<file path="src/rtl/mux_sync_rx.sv">
// -----------------------------------------------------------------------------
// mux_sync_rx
// Receive end of a toggle-request mux-synchronizer crossing. The sender flips
// req_tgl_a once per word and holds data_a stable until it sees ack_tgl flip.
// This block synchronizes the toggle into clk and detects its edge. On that
// edge it captures data_a through a recirculating hold mux. It then offers the
// word on a valid/ready interface and flips ack_tgl when the word is accepted.
//
// Parameters
//   DW           data bus width
//   SYNC_STAGES  flops in the req_tgl_a synchronizer chain (>= 2)
//
// Ports
//   clk          in   destination-domain clock
//   rstn         in   synchronous active-low reset
//   req_tgl_a    in   asynchronous request toggle from the sender
//   data_a       in   asynchronous data, held by the sender until ack
//   ack_tgl      out  ack toggle back to the sender, flips once per accept
//   out_valid    out  out_data holds a word that has not been accepted
//   out_data     out  captured word
//   out_ready    in   downstream accepts when out_valid & out_ready
//   busy         out  a word is held (state != IDLE)
//   err_overrun  out  sticky: a request edge arrived while a word was held
//   par_a        in   (MUX_SYNC_RX_PARITY_EN only) even parity of data_a
//   err_parity   out  (MUX_SYNC_RX_PARITY_EN only) parity error of held word
//
// Optional feature macro: MUX_SYNC_RX_PARITY_EN
// -----------------------------------------------------------------------------
module mux_sync_rx #(
    parameter int DW          = 8,
    parameter int SYNC_STAGES = 2
) (
    input  logic          clk,
    input  logic          rstn,
    input  logic          req_tgl_a,
    input  logic [DW-1:0] data_a,
    output logic          ack_tgl,
    output logic          out_valid,
    output logic [DW-1:0] out_data,
    input  logic          out_ready,
    output logic          busy,
    output logic          err_overrun
`ifdef MUX_SYNC_RX_PARITY_EN
    ,
    input  logic          par_a,
    output logic          err_parity
`endif
);

    typedef enum logic [0:0] {
        ST_IDLE  = 1'b0,
        ST_VALID = 1'b1
    } state_t;

    logic [SYNC_STAGES-1:0] r_sync;
    logic                   r_req_d;
    state_t                 r_state;
    logic                   r_valid;
    logic [DW-1:0]          r_data;
    logic                   r_ack;
    logic                   r_ovr;
    logic                   r_busy;

    logic                   w_req_s;
    logic                   w_edge;
    state_t                 w_state_nxt;
    logic                   w_valid_nxt;
    logic [DW-1:0]          w_data_nxt;
    logic                   w_ack_nxt;
    logic                   w_ovr_nxt;

`ifdef MUX_SYNC_RX_PARITY_EN
    logic                   r_perr;
    logic                   w_perr_nxt;

    // Even parity over data plus parity bit; a 1 means the word is corrupt.
    function automatic logic even_par_err(input logic [DW-1:0] d, input logic p);
        return ^{d, p};
    endfunction
`endif

    // Either polarity of the synchronized toggle marks exactly one new word.
    assign w_req_s = r_sync[SYNC_STAGES-1];
    assign w_edge  = w_req_s ^ r_req_d;

    // Next-state and next-output decode for the capture/hold FSM.
    always_comb begin
        w_state_nxt = r_state;
        w_valid_nxt = r_valid;
        w_data_nxt  = r_data;
        w_ack_nxt   = r_ack;
        w_ovr_nxt   = r_ovr;
`ifdef MUX_SYNC_RX_PARITY_EN
        w_perr_nxt  = r_perr;
`endif
        case (r_state)
            ST_IDLE: begin
                if (w_edge) begin
                    // data_a is stable here: the sender holds it until ack.
                    w_data_nxt  = data_a;
                    w_valid_nxt = 1'b1;
                    w_state_nxt = ST_VALID;
`ifdef MUX_SYNC_RX_PARITY_EN
                    w_perr_nxt  = even_par_err(data_a, par_a);
`endif
                end else begin
                    w_data_nxt  = r_data;
                    w_state_nxt = ST_IDLE;
                end
            end
            ST_VALID: begin
                // A new request while holding a word is dropped; only flag it.
                if (w_edge) begin
                    w_ovr_nxt = 1'b1;
                end else begin
                    w_ovr_nxt = r_ovr;
                end
                if (out_ready) begin
                    w_valid_nxt = 1'b0;
                    w_ack_nxt   = ~r_ack;
                    w_state_nxt = ST_IDLE;
`ifdef MUX_SYNC_RX_PARITY_EN
                    w_perr_nxt  = 1'b0;
`endif
                end else begin
                    w_state_nxt = ST_VALID;
                end
            end
            default: begin
                w_state_nxt = ST_IDLE;
                w_valid_nxt = 1'b0;
            end
        endcase
    end

    // Synchronizer chain, edge-detect flop, FSM state and registered outputs.
    always_ff @(posedge clk) begin
        if (!rstn) begin
            r_sync  <= {SYNC_STAGES{1'b0}};
            r_req_d <= 1'b0;
            r_state <= ST_IDLE;
            r_valid <= 1'b0;
            r_data  <= {DW{1'b0}};
            r_ack   <= 1'b0;
            r_ovr   <= 1'b0;
            r_busy  <= 1'b0;
`ifdef MUX_SYNC_RX_PARITY_EN
            r_perr  <= 1'b0;
`endif
        end else begin
            r_sync  <= {r_sync[SYNC_STAGES-2:0], req_tgl_a};
            r_req_d <= w_req_s;
            r_state <= w_state_nxt;
            r_valid <= w_valid_nxt;
            r_data  <= w_data_nxt;
            r_ack   <= w_ack_nxt;
            r_ovr   <= w_ovr_nxt;
            r_busy  <= (w_state_nxt != ST_IDLE);
`ifdef MUX_SYNC_RX_PARITY_EN
            r_perr  <= w_perr_nxt;
`endif
        end
    end

    assign ack_tgl     = r_ack;
    assign out_valid   = r_valid;
    assign out_data    = r_data;
    assign busy        = r_busy;
    assign err_overrun = r_ovr;
`ifdef MUX_SYNC_RX_PARITY_EN
    assign err_parity  = r_perr;
`endif

endmodule

</file>
<file path="config.mk">
export PLATFORM = asap7
export DESIGN_NAME = mux_sync_rx
export DESIGN_NICKNAME = d
export VERILOG_FILES = /design/src/rtl/mux_sync_rx.sv
export SDC_FILE = /design/constraint.sdc
export NUM_CORES = 1
export LEC_CHECK = 0
export BUFFER_PORTS_ARGS = -buffer_cell BUFx4_ASAP7_75t_R
export CORE_ASPECT_RATIO = 0.7
export CORE_MARGIN = 1.2
export CORE_UTILIZATION = 40
export CORNER = WC
export DETAILED_ROUTE_END_ITERATION = 6
export GPL_TIMING_DRIVEN = 1
export PLACE_DENSITY = 0.67
export SLEW_MARGIN = 20
export SYNTH_ARGS = -nofsm -noshare
export SYNTH_HDL_FRONTEND = slang
export SYNTH_SLANG_ARGS = --single-unit
</file>
<file path="constraint.sdc">
# times in ps, capacitances in fF
create_clock -name clk -period 447 [get_ports clk]
set_input_delay 89.4 -clock clk [delete_from_list [all_inputs] [get_ports clk]]
set_output_delay 89.4 -clock clk [all_outputs]
set_load 2 [all_outputs]
</file>
==> impl_results.md, run 1 <==
* Outcome: complete, no violations
* Maximum root-to-sink buffer count at 2
* Post-synthesis cell type count at 15
* Gr ovfl total at 0
* CP Launch Type: flop
* Root Buffer Master: BUFx2
* Post-synthesis sequential area ratio at 0.463
* Fin nets at 99
* Crit path required time at 358 ps
* Post-CTS setup buffers at 0
* Lkg Pwr at 0.156 µW
* Highest Clock Rate at 2610 MHz
* Logic pwr share at 0.207
* Clk_skew at 4.89 ps
* Fin crit period at 383 ps
* Vias/cell at 5.04
* Slew Viols, Final at 0
* Syn Area/Cell at 0.135 µm²
* Cell count after synthesis at 70
* Ratio of cells with drive above 1 in the final layout at 0.477
* Vias in the first global route at 591
* Setup CP Type: flop to output pin
* GPL Wtd Cong at 0.463
* Fin. Hold Viols at 0
* Initial DRC count at 2
* Number of max-cap violations at 0
* RSZ-0062 raised after global routing: no
* Synthesized area at 9.45 µm²
* Critical Path End Type: output pin
* Sequential cell area at 4.37 µm²
* Area of the multi-input gates at 2.99 µm²
* Area of the core at 21.6 µm²
* Hold slack at 61.8 ps
* Starting Density at 0.437
* CTS sink count at 15
* Wire per inst at 1.36 µm
* TritonCTS clock tree: done
* CTS buffer count at 3
* Top delay family on crit path: flip-flops
* Dpl cells at 110
* Layout Cells excl Fill at 114
* Syn nets at 82
* Power Dens Cells at 5730 nW/µm²
* IO Port Bufs at 23
* Max incr delay on CP at 139 ps
* Die Span Y at 6.47 µm
* Tcrit/Tclk final at 0.857
* Via count at 575
* First-pass GRT wire length at 258 µm
* # fillers at 135
* Share of total power in the clock network at 0.256
* VDD IR max at 2900 µV
* Total track usage at 0.0391
* Area delta synth->final at 21.1%
* Pwr Total at 65.6 µW
* Setup violators final at 0
* Post-DRT Antenna Nets at 0
* Sequential power share at 0.537
* CTS clk-pin slew, worst paths at 42 ps
* Row cnt at 14
* Synth warn at 1
* Bufs and invs on worst path at 2
* Final HPWL DP at 119 µm
* Clock Latency Late Sink at 63 ps
* WP data arrival at 294 ps
* H-tree levels at 1
* Io pins at 24
* Total Negative Setup Slacks at 0 ps
* Antenna Cells at 0
* Largest net degree at the start of global routing at 14
* Slowest cell on the critical path: DFFHQNx1
* Most frequent cells in the layout: BUFx4 (23), DFFHQNx1 (15), INVx1 (13), AO21x1 (11), OA211x2 (8)
* Worst Max-Slew Pin Slew at 137 ps
* Sw Pwr at 16.1 µW
* Sw frac at 0.246
* Post-CTS Hold Buffers at 0
* Final Util at 0.529
* Cell-internal power at 49.3 µW
* DRC viols at 0
* CP Cell Sequence: INVx2, BUFx4
* PostCTS Resize Cnt at 0
* Final wirelength at 155 µm
* Pre-antenna DRT Iters at 2
* Die area at 53.1 µm²
* Die width at 8.21 µm
* Crit Path Max Fanout at 12
* Slew margin rel. at 0.573
* Most common cell after layout, fill and taps aside: BUFx4
* FF+latch count, synth at 15
* Min-delay worst type: input port to flop
-- through the flow --
step | setup WS [ps] | area (µm²)
finish | 63.7 | 11.4
global route | 46.7 | 11.4
CTS | 61.8 | 11.4
detailed placement | 139 | 11.2
global placement | 143 | 11.2
floorplan | 157 | 9.45
-- power by group through the flow --
stage	sequential [µW]	clock (µW)	combinational (µW)
2_1_floorplan	36.0	0	12.0
3_3_place_gp	36.5	0	13.6
3_5_place_dp	36.5	0	13.7
4_1_cts	35.2	17.0	13.7
5_1_grt	35.3	18.2	14.3
6_report	35.2	16.8	13.6
-- cell usage after synthesis --
cell | instances | area share
DFFHQNx1 | 15 | 0.46
INVx1 | 13 | 0.060
AO21x1 | 11 | 0.10
BUFx6f | 9 | 0.14
OA211x2 | 8 | 0.099
AND2x2 | 2 | 0.019
BUFx2 | 2 | 0.015
NOR2x1 | 2 | 0.019
OA21x2 | 2 | 0.022
AND3x1 | 1 | 0.0093
AOI21x1 | 1 | 0.012
INVx2 | 1 | 0.0062
NAND2x1 | 1 | 0.0093
OR3x1 | 1 | 0.0093
XOR2x2 | 1 | 0.017
-- final cells by class --
cell class,instances,share of cell area
inverter,14,0.0548
clock buffer,4,0.0255
timing repair buffer,23,0.205
tap,28,0.0713
sequential,15,0.382
multi-input combinational,30,0.261
-- per-layer routing --
metal  global-route usage  up-vias  wire length (µm)
M3                 0.0572       37                55
M1                      -      248                 -
M7                      0        -                 0
M5                 0.0114        0                 7
M4                 0.0386        9                24
M6                      0        0                 0
M2                 0.0885      281                68
-- registers in the layout (all words and copies together), names as in the netlist --
name / cells
out_data: 8
r_sync: 2
ack_tgl: 1
busy: 1
err_overrun: 1
out_valid: 1
r_req_d: 1
-- worst paths after layout --
kind | slack (ps) | endpoint | cells after the start | start
setup / recovery | 64 | busy | 2 | busy$_SDFF_PN0_
hold / removal | 62 | r_sync[0]$_SDFF_PN0_ | 2 | req_tgl_a
hold reg to reg | 72 | r_sync[1]$_SDFF_PN0_ | 1 | r_sync[0]$_SDFF_PN0_
setup reg to reg | 137 | out_data[2]$_SDFFE_PN0P_ | 3 | r_sync[1]$_SDFF_PN0_
-- cell families after synthesis --
family          synth area share
flops                      0.463
buf+inv                    0.221
compound gates             0.235
xor+xnor                  0.0170
simple gates              0.0648
(Power assumes the default switching activity.)
==> run 2: changes to the inputs <==
--- a/config.mk
+++ b/config.mk
@@ -7,3 +7,2 @@
 export LEC_CHECK = 0
-export BUFFER_PORTS_ARGS = -buffer_cell BUFx4_ASAP7_75t_R
 export CORE_ASPECT_RATIO = 0.7
@@ -13,4 +12,5 @@
 export DETAILED_ROUTE_END_ITERATION = 6
+export DONT_BUFFER_PORTS = 1
 export GPL_TIMING_DRIVEN = 1
-export PLACE_DENSITY = 0.67
+export PLACE_DENSITY = 0.58
 export SLEW_MARGIN = 20
==> constraint.sdc (replaced) <==
# times in ps, capacitances in fF
create_clock -name clk -period 447 [get_ports clk]
set_input_delay 67.05 -clock clk [delete_from_list [all_inputs] [get_ports clk]]
set_output_delay 67.05 -clock clk [all_outputs]
set_load 2 [all_outputs]
==> run 2 against run 1 <==
Clock-buffer cell count stayed put. Flip-flop and latch count did not move. Cell count decreased by 18%. Global-route usage fell by 0.085 points. Register-to-register slack about the same. Die area unchanged. Utilization fell by 10 points. Power shrank 8.2%. Largest power group unchanged.
==> impl_results.md, run 2 (same netlist as run 1, synthesis figures left out) <==
* CP Launch Type: flop (unchanged)
* M2 usage at 0.0827 (was 0.0885)
* Setup violators final at 0 (unchanged)
* Slowest cell on the critical path: DFFHQNx1 (unchanged)
* RSZ-0062 raised after global routing: no (unchanged)
* Root Buffer Master: BUFx2 (unchanged)
* Highest Clock Rate at 3130 MHz (was 2610 MHz)
* Row cnt at 14 (unchanged)
* Starting Density at 0.437 (unchanged)
* # fillers at 105 (was 135)
* Lkg Pwr at 0.100 µW (was 0.156 µW)
* Initial DRC count at 11 (was 2)
* Io pins at 24 (unchanged)
* First-pass GRT wire length at 246 µm (was 258 µm)
* VDD IR max at 2530 µV (was 2900 µV)
* Final wirelength at 152 µm (was 155 µm)
* Die width at 8.21 µm (unchanged)
* Most frequent cells in the layout: DFFHQNx1 (15), INVx1 (13), AO21x1 (11), OA211x2 (8), BUFx2 (6) (was BUFx4 (23), DFFHQNx1 (15), INVx1 (13), AO21x1 (11), OA211x2 (8))
* Crit path required time at 380 ps (was 358 ps)
* Fin. Hold Viols at 0 (unchanged)
* Total track usage at 0.0383 (was 0.0391)
* Fin crit period at 319 ps (was 383 ps)
* GPL Wtd Cong at 0.464 (was 0.463)
* GRT M3 Usage at 0.0566 (was 0.0572)
* Pwr Total at 60.2 µW (was 65.6 µW)
* Tcrit/Tclk final at 0.714 (was 0.857)
* Area of the core at 21.6 µm² (unchanged)
* Power Dens Cells at 6510 nW/µm² (was 5730 nW/µm²)
* Maximum root-to-sink buffer count at 2 (unchanged)
* Top delay family on crit path: flip-flops (unchanged)
* Final HPWL DP at 115 µm (was 119 µm)
* Crit path depth at 1 (was 2)
* CTS sink count at 15 (unchanged)
* H-tree levels at 1 (unchanged)
* Total Negative Setup Slacks at 0 ps (unchanged)
* Max incr delay on CP at 139 ps (about the same)
* Vias/cell at 5.51 (was 5.04)
* Critical Path End Type: output pin (unchanged)
* Vias in the first global route at 524 (was 591)
* Top Usage Layer GRT: M2 (unchanged)
* Slew Viols, Final at 0 (unchanged)
* Path depth of the worst reg2reg path at 3 (unchanged)
* Fin nets at 78 (was 99)
* Die area at 53.1 µm² (unchanged)
* Slew margin rel. at 0.570 (was 0.573)
* WP data arrival at 252 ps (was 294 ps)
* Bufs and invs on worst path at 1 (was 2)
* Gr ovfl total at 0 (unchanged)
* CTS buffer count at 3 (unchanged)
* Antenna Cells at 0 (unchanged)
* Clk_skew at 4.24 ps (was 4.89 ps)
* Die Span Y at 6.47 µm (unchanged)
* Clock Latency Late Sink at 62 ps (was 63 ps)
* Crit Path Max Fanout at 12 (unchanged)
* Outcome: complete, no violations (unchanged)
* Worst Max-Slew Pin Slew at 138 ps (was 137 ps)
* CP Cell Sequence: INVx2 (was INVx2, BUFx4)
* Post-DRT Antenna Nets at 0 (unchanged)
* IO Port Bufs at 0 (was 23)
* DRC viols at 0 (unchanged)
* Ratio of cells with drive above 1 in the final layout at 0.308 (was 0.477)
* TritonCTS clock tree: done (unchanged)
* CTS clk-pin slew, worst paths at 40 ps (was 42 ps)
* M4 usage at 0.0386 (unchanged)
* Via count at 512 (was 575)
* Max FFs per register at 8 (unchanged)
* Post-CTS setup buffers at 0 (unchanged)
* Number of max-cap violations at 0 (unchanged)
* Area delta synth->final at -2.16% (was 21.1%)
* Most common cell after layout, fill and taps aside: DFFHQNx1 (was BUFx4)
* Min-delay worst type: input port to flop (unchanged)
* Wire per inst at 1.63 µm (was 1.36 µm)
* Largest net degree at the start of global routing at 14 (unchanged)
* Hold slack at 5.32 ps (was 61.8 ps)
* Setup CP Type: flop to output pin (unchanged)
* PostCTS Resize Cnt at 0 (unchanged)
* Hold Path Stages at 1 (was 2)
* Pre-antenna DRT Iters at 2 (unchanged)
## run 2: per-stage QoR
| stage | area, µm² | setup slack (ps) | cells | util |
|---|---|---|---|---|
| 6_report | 9.24 | 128 | 93 | 0.427 |
| 4_1_cts | 9.17 | 125 | 92 | 0.424 |
| 2_1_floorplan | 9.45 | 157 | 70 | - |
| 3_5_place_dp | 8.81 | 141 | 87 | 0.407 |
| 3_3_place_gp | 8.81 | 144 | 87 | 0.407 |
| 5_1_grt | 9.24 | 111 | 93 | 0.427 |
## run 2: area by class of cell
type	count	area, µm²	area share
Inverter	14	0.627	0.0678
Multi-Input combinational cell	30	2.99	0.323
Clock buffer	4	0.292	0.0315
Timing Repair Buffer	2	0.146	0.0158
Tap cell	28	0.816	0.0883
Sequential cell	15	4.37	0.473
## run 2: metal layers
| layer | vias to the layer above | wire length, µm |
|---|---|---|
| M2 | 252 | 65 |
| M3 | 41 | 53 |
| M1 | 206 | - |
| M5 | 0 | 11 |
| M4 | 13 | 21 |
| M6 | 0 | 0 |
| M7 | - | 0 |
## run 2: timing repair
action / CTS / global route
endpoints found under the hold margin: 1 / 1
endpoints found under the setup margin: 0 / 0
hold buffers: 1 / 1
## run 2: power breakdown
part           switching, µW  internal, µW
registers               1.15          34.0
logic                   4.23          4.17
clock network           9.49          7.07
## run 2: path summary, 6_finish.rpt
path	start	slack, ps	endpoint
worst min register to register	r_sync[0]$_SDFF_PN0_	71	r_sync[1]$_SDFF_PN0_
worst max register to register	r_sync[1]$_SDFF_PN0_	138	out_data[6]$_SDFFE_PN0P_
worst max-delay path	busy$_SDFF_PN0_	128	busy
worst min-delay path	rstn	5	r_sync[0]$_SDFF_PN0_
==> run 3: changes to the inputs <==
clock period = 315 ps   (was 447 ps; I/O delays follow)
==> run 3 against run 2 <==
Cell count up 12%. Largest cell class unchanged. Clock power is 43% higher. Combinational power increased by 74%. Power grew 46%. Wire length grew 1.3%. Utilization rose by 3.8 points. Sequential share of layout area down 3.9 points. Critical path type unchanged. Die area unchanged. Flip-flop and latch count stayed put.
==> impl_results.md, run 3 (same netlist as run 1, synthesis figures left out) <==
* Most frequent cells in the layout: DFFHQNx1 (15), BUFx2 (15), INVx1 (13), AO21x1 (11), OA211x2 (8) (was DFFHQNx1 (15), INVx1 (13), AO21x1 (11), OA211x2 (8), BUFx2 (6))
* Hold Path Stages at 2 (was 1)
* Starting Density at 0.437 (unchanged)
* Setup violators final at 0 (unchanged)
* Fin nets at 89 (was 78)
* M2 wire length at 68 µm (was 65 µm)
* Dpl cells at 89 (was 87)
* Via count at 554 (was 512)
* Slowest cell on the critical path: DFFHQNx1 (unchanged)
* Root Buffer Master: BUFx2 (unchanged)
* Die area at 53.1 µm² (unchanged)
* CP Launch Type: flop (unchanged)
* Lkg Pwr at 0.113 µW (was 0.100 µW)
* Worst Max-Slew Pin Slew at 108 ps (was 138 ps)
* Maximum root-to-sink buffer count at 2 (unchanged)
* H-tree levels at 1 (unchanged)
* Highest Clock Rate at 3360 MHz
* Ratio of cells with drive above 1 in the final layout at 0.408 (was 0.308)
* Max FFs per register at 8 (unchanged)
* Fin crit period at 297 ps
* Pre-CTS setup slack at 31.3 ps (was 141 ps)
* Setup CP Type: flop to output pin (unchanged)
* Area delta synth->final at 6.63% (was -2.16%)
* Slew margin rel. at 0.663 (was 0.570)
* Critical Path End Type: output pin (unchanged)
* Tcrit/Tclk final at 0.944
* CTS sink count at 15 (unchanged)
* Final HPWL DP at 112 µm (was 115 µm)
* VDD IR max at 4110 µV (was 2530 µV)
* Antenna Cells at 0 (unchanged)
* Slew Viols, Final at 0 (unchanged)
* IO Port Bufs at 0 (unchanged)
* Clk_skew at 4.02 ps (was 4.24 ps)
* M3 routed WL at 54 µm (was 53 µm)
* Final wirelength at 154 µm (was 152 µm)
* Max layer used: M5 (unchanged)
* CP Cell Sequence: BUFx3, INVx2 (was INVx2)
* DRC viols at 0 (unchanged)
* WP data arrival at 250 ps (was 252 ps)
* Min-delay worst type: input port to flop (unchanged)
* GPL Wtd Cong at 0.462 (was 0.464)
* Crit Path Max Fanout at 8 (was 12)
* Outcome: complete, no violations (unchanged)
* Io pins at 24 (unchanged)
* M4 Routed Length at 20 µm (was 21 µm)
* Top delay family on crit path: flip-flops (unchanged)
* Post-DP Area at 8.98 µm² (was 8.81 µm²)
* First-pass GRT wire length at 231 µm (was 246 µm)
* Fin. Hold Viols at 0 (unchanged)
* RSZ-0062 raised after global routing: no (unchanged)
* Final Cell Area at 10.1 µm² (was 9.24 µm²)
* Wire per inst at 1.48 µm (was 1.63 µm)
* Layout Cells excl Fill at 104 (was 93)
* Area of the core at 21.6 µm² (unchanged)
* Die width at 8.21 µm (unchanged)
* Final Util at 0.466 (was 0.427)
* CTS clk-pin slew, worst paths at 40 ps (about the same)
* Total Negative Setup Slacks at 0 ps (unchanged)
* Vias in the first global route at 490 (was 524)
* Vias/cell at 5.33 (was 5.51)
* Largest net degree at the start of global routing at 11 (was 14)
* CTS buffer count at 3 (unchanged)
* Bufs and invs on worst path at 2 (was 1)
* TritonCTS clock tree: done (unchanged)
* Crit path required time at 268 ps (was 380 ps)
* Post-CTS setup buffers at 0 (unchanged)
* Total track usage at 0.0365 (was 0.0383)
* Path depth of the worst reg2reg path at 4 (was 3)
* Crit path depth at 2 (was 1)
* Row cnt at 14 (unchanged)
* Initial DRC count at 13 (was 11)
* # fillers at 120 (was 105)
* Pre-antenna DRT Iters at 2 (unchanged)
* Power Dens Cells at 8720 nW/µm² (was 6510 nW/µm²)
* Number of max-cap violations at 0 (unchanged)
* Gr ovfl total at 0 (unchanged)
* Clock Latency Late Sink at 63 ps (was 62 ps)
* Post-DRT Antenna Nets at 0 (unchanged)
* Max incr delay on CP at 106 ps (was 139 ps)
* Die Span Y at 6.47 µm (unchanged)
* Setup ws final at 17.6 ps (was 128 ps)
==> run 3: cell types whose count changed in the layout (fill, tap and decap cells not counted), sizes merged <==
cell / change
BUF: +11
==> run 3: per-layer routing <==
layer / track usage / vias up
M5: 0.0188 / 0
M7: 0 / -
M6: 0 / 0
M2: 0.0822 / 276
M3: 0.0468 / 34
M1: - / 228
M4: 0.0370 / 16
==> run 3: timing repair <==
action	in CTS	in global routing
hold buffers	3	8
endpoints found under the hold margin	7	8
gates resized for setup	0	0
==> run 3: worst paths after layout <==
kind / end / start / slack [ps]
setup / recovery: busy / busy$_SDFF_PN0_ / 18
hold / removal: r_sync[0]$_SDFF_PN0_ / req_tgl_a / 8
setup reg to reg: out_data[6]$_SDFFE_PN0P_ / r_sync[1]$_SDFF_PN0_ / 30
hold reg to reg: r_sync[1]$_SDFF_PN0_ / r_sync[0]$_SDFF_PN0_ / 72
==> run 3: final cells by class <==
cell class	instances	area (µm²)	share of cell area
sequential	15	4.37	0.434
multi-input combinational	30	2.99	0.297
timing repair buffer	13	0.977	0.0970
tap	28	0.816	0.0810
inverter	14	0.627	0.0622
clock buffer	4	0.292	0.0289
==> run 3: power breakdown <==
group	total, µW	switching (µW)	internal (µW)	leakage, µW
Clock	23.7	13.7	10.0	0.00377
Sequential	49.5	1.19	48.2	0.0403
Combinational	14.7	7.08	7.52	0.0687
Total	87.8	21.9	65.8	0.113
==> run 3: stage by stage <==
stage	hold WS (ps)	total power [µW]
floorplan	56.9	68.1
global route	2.34	91.4
finish	7.99	87.8
global placement	52.4	64.1
CTS	1.47	87.5
detailed placement	52.1	64.2
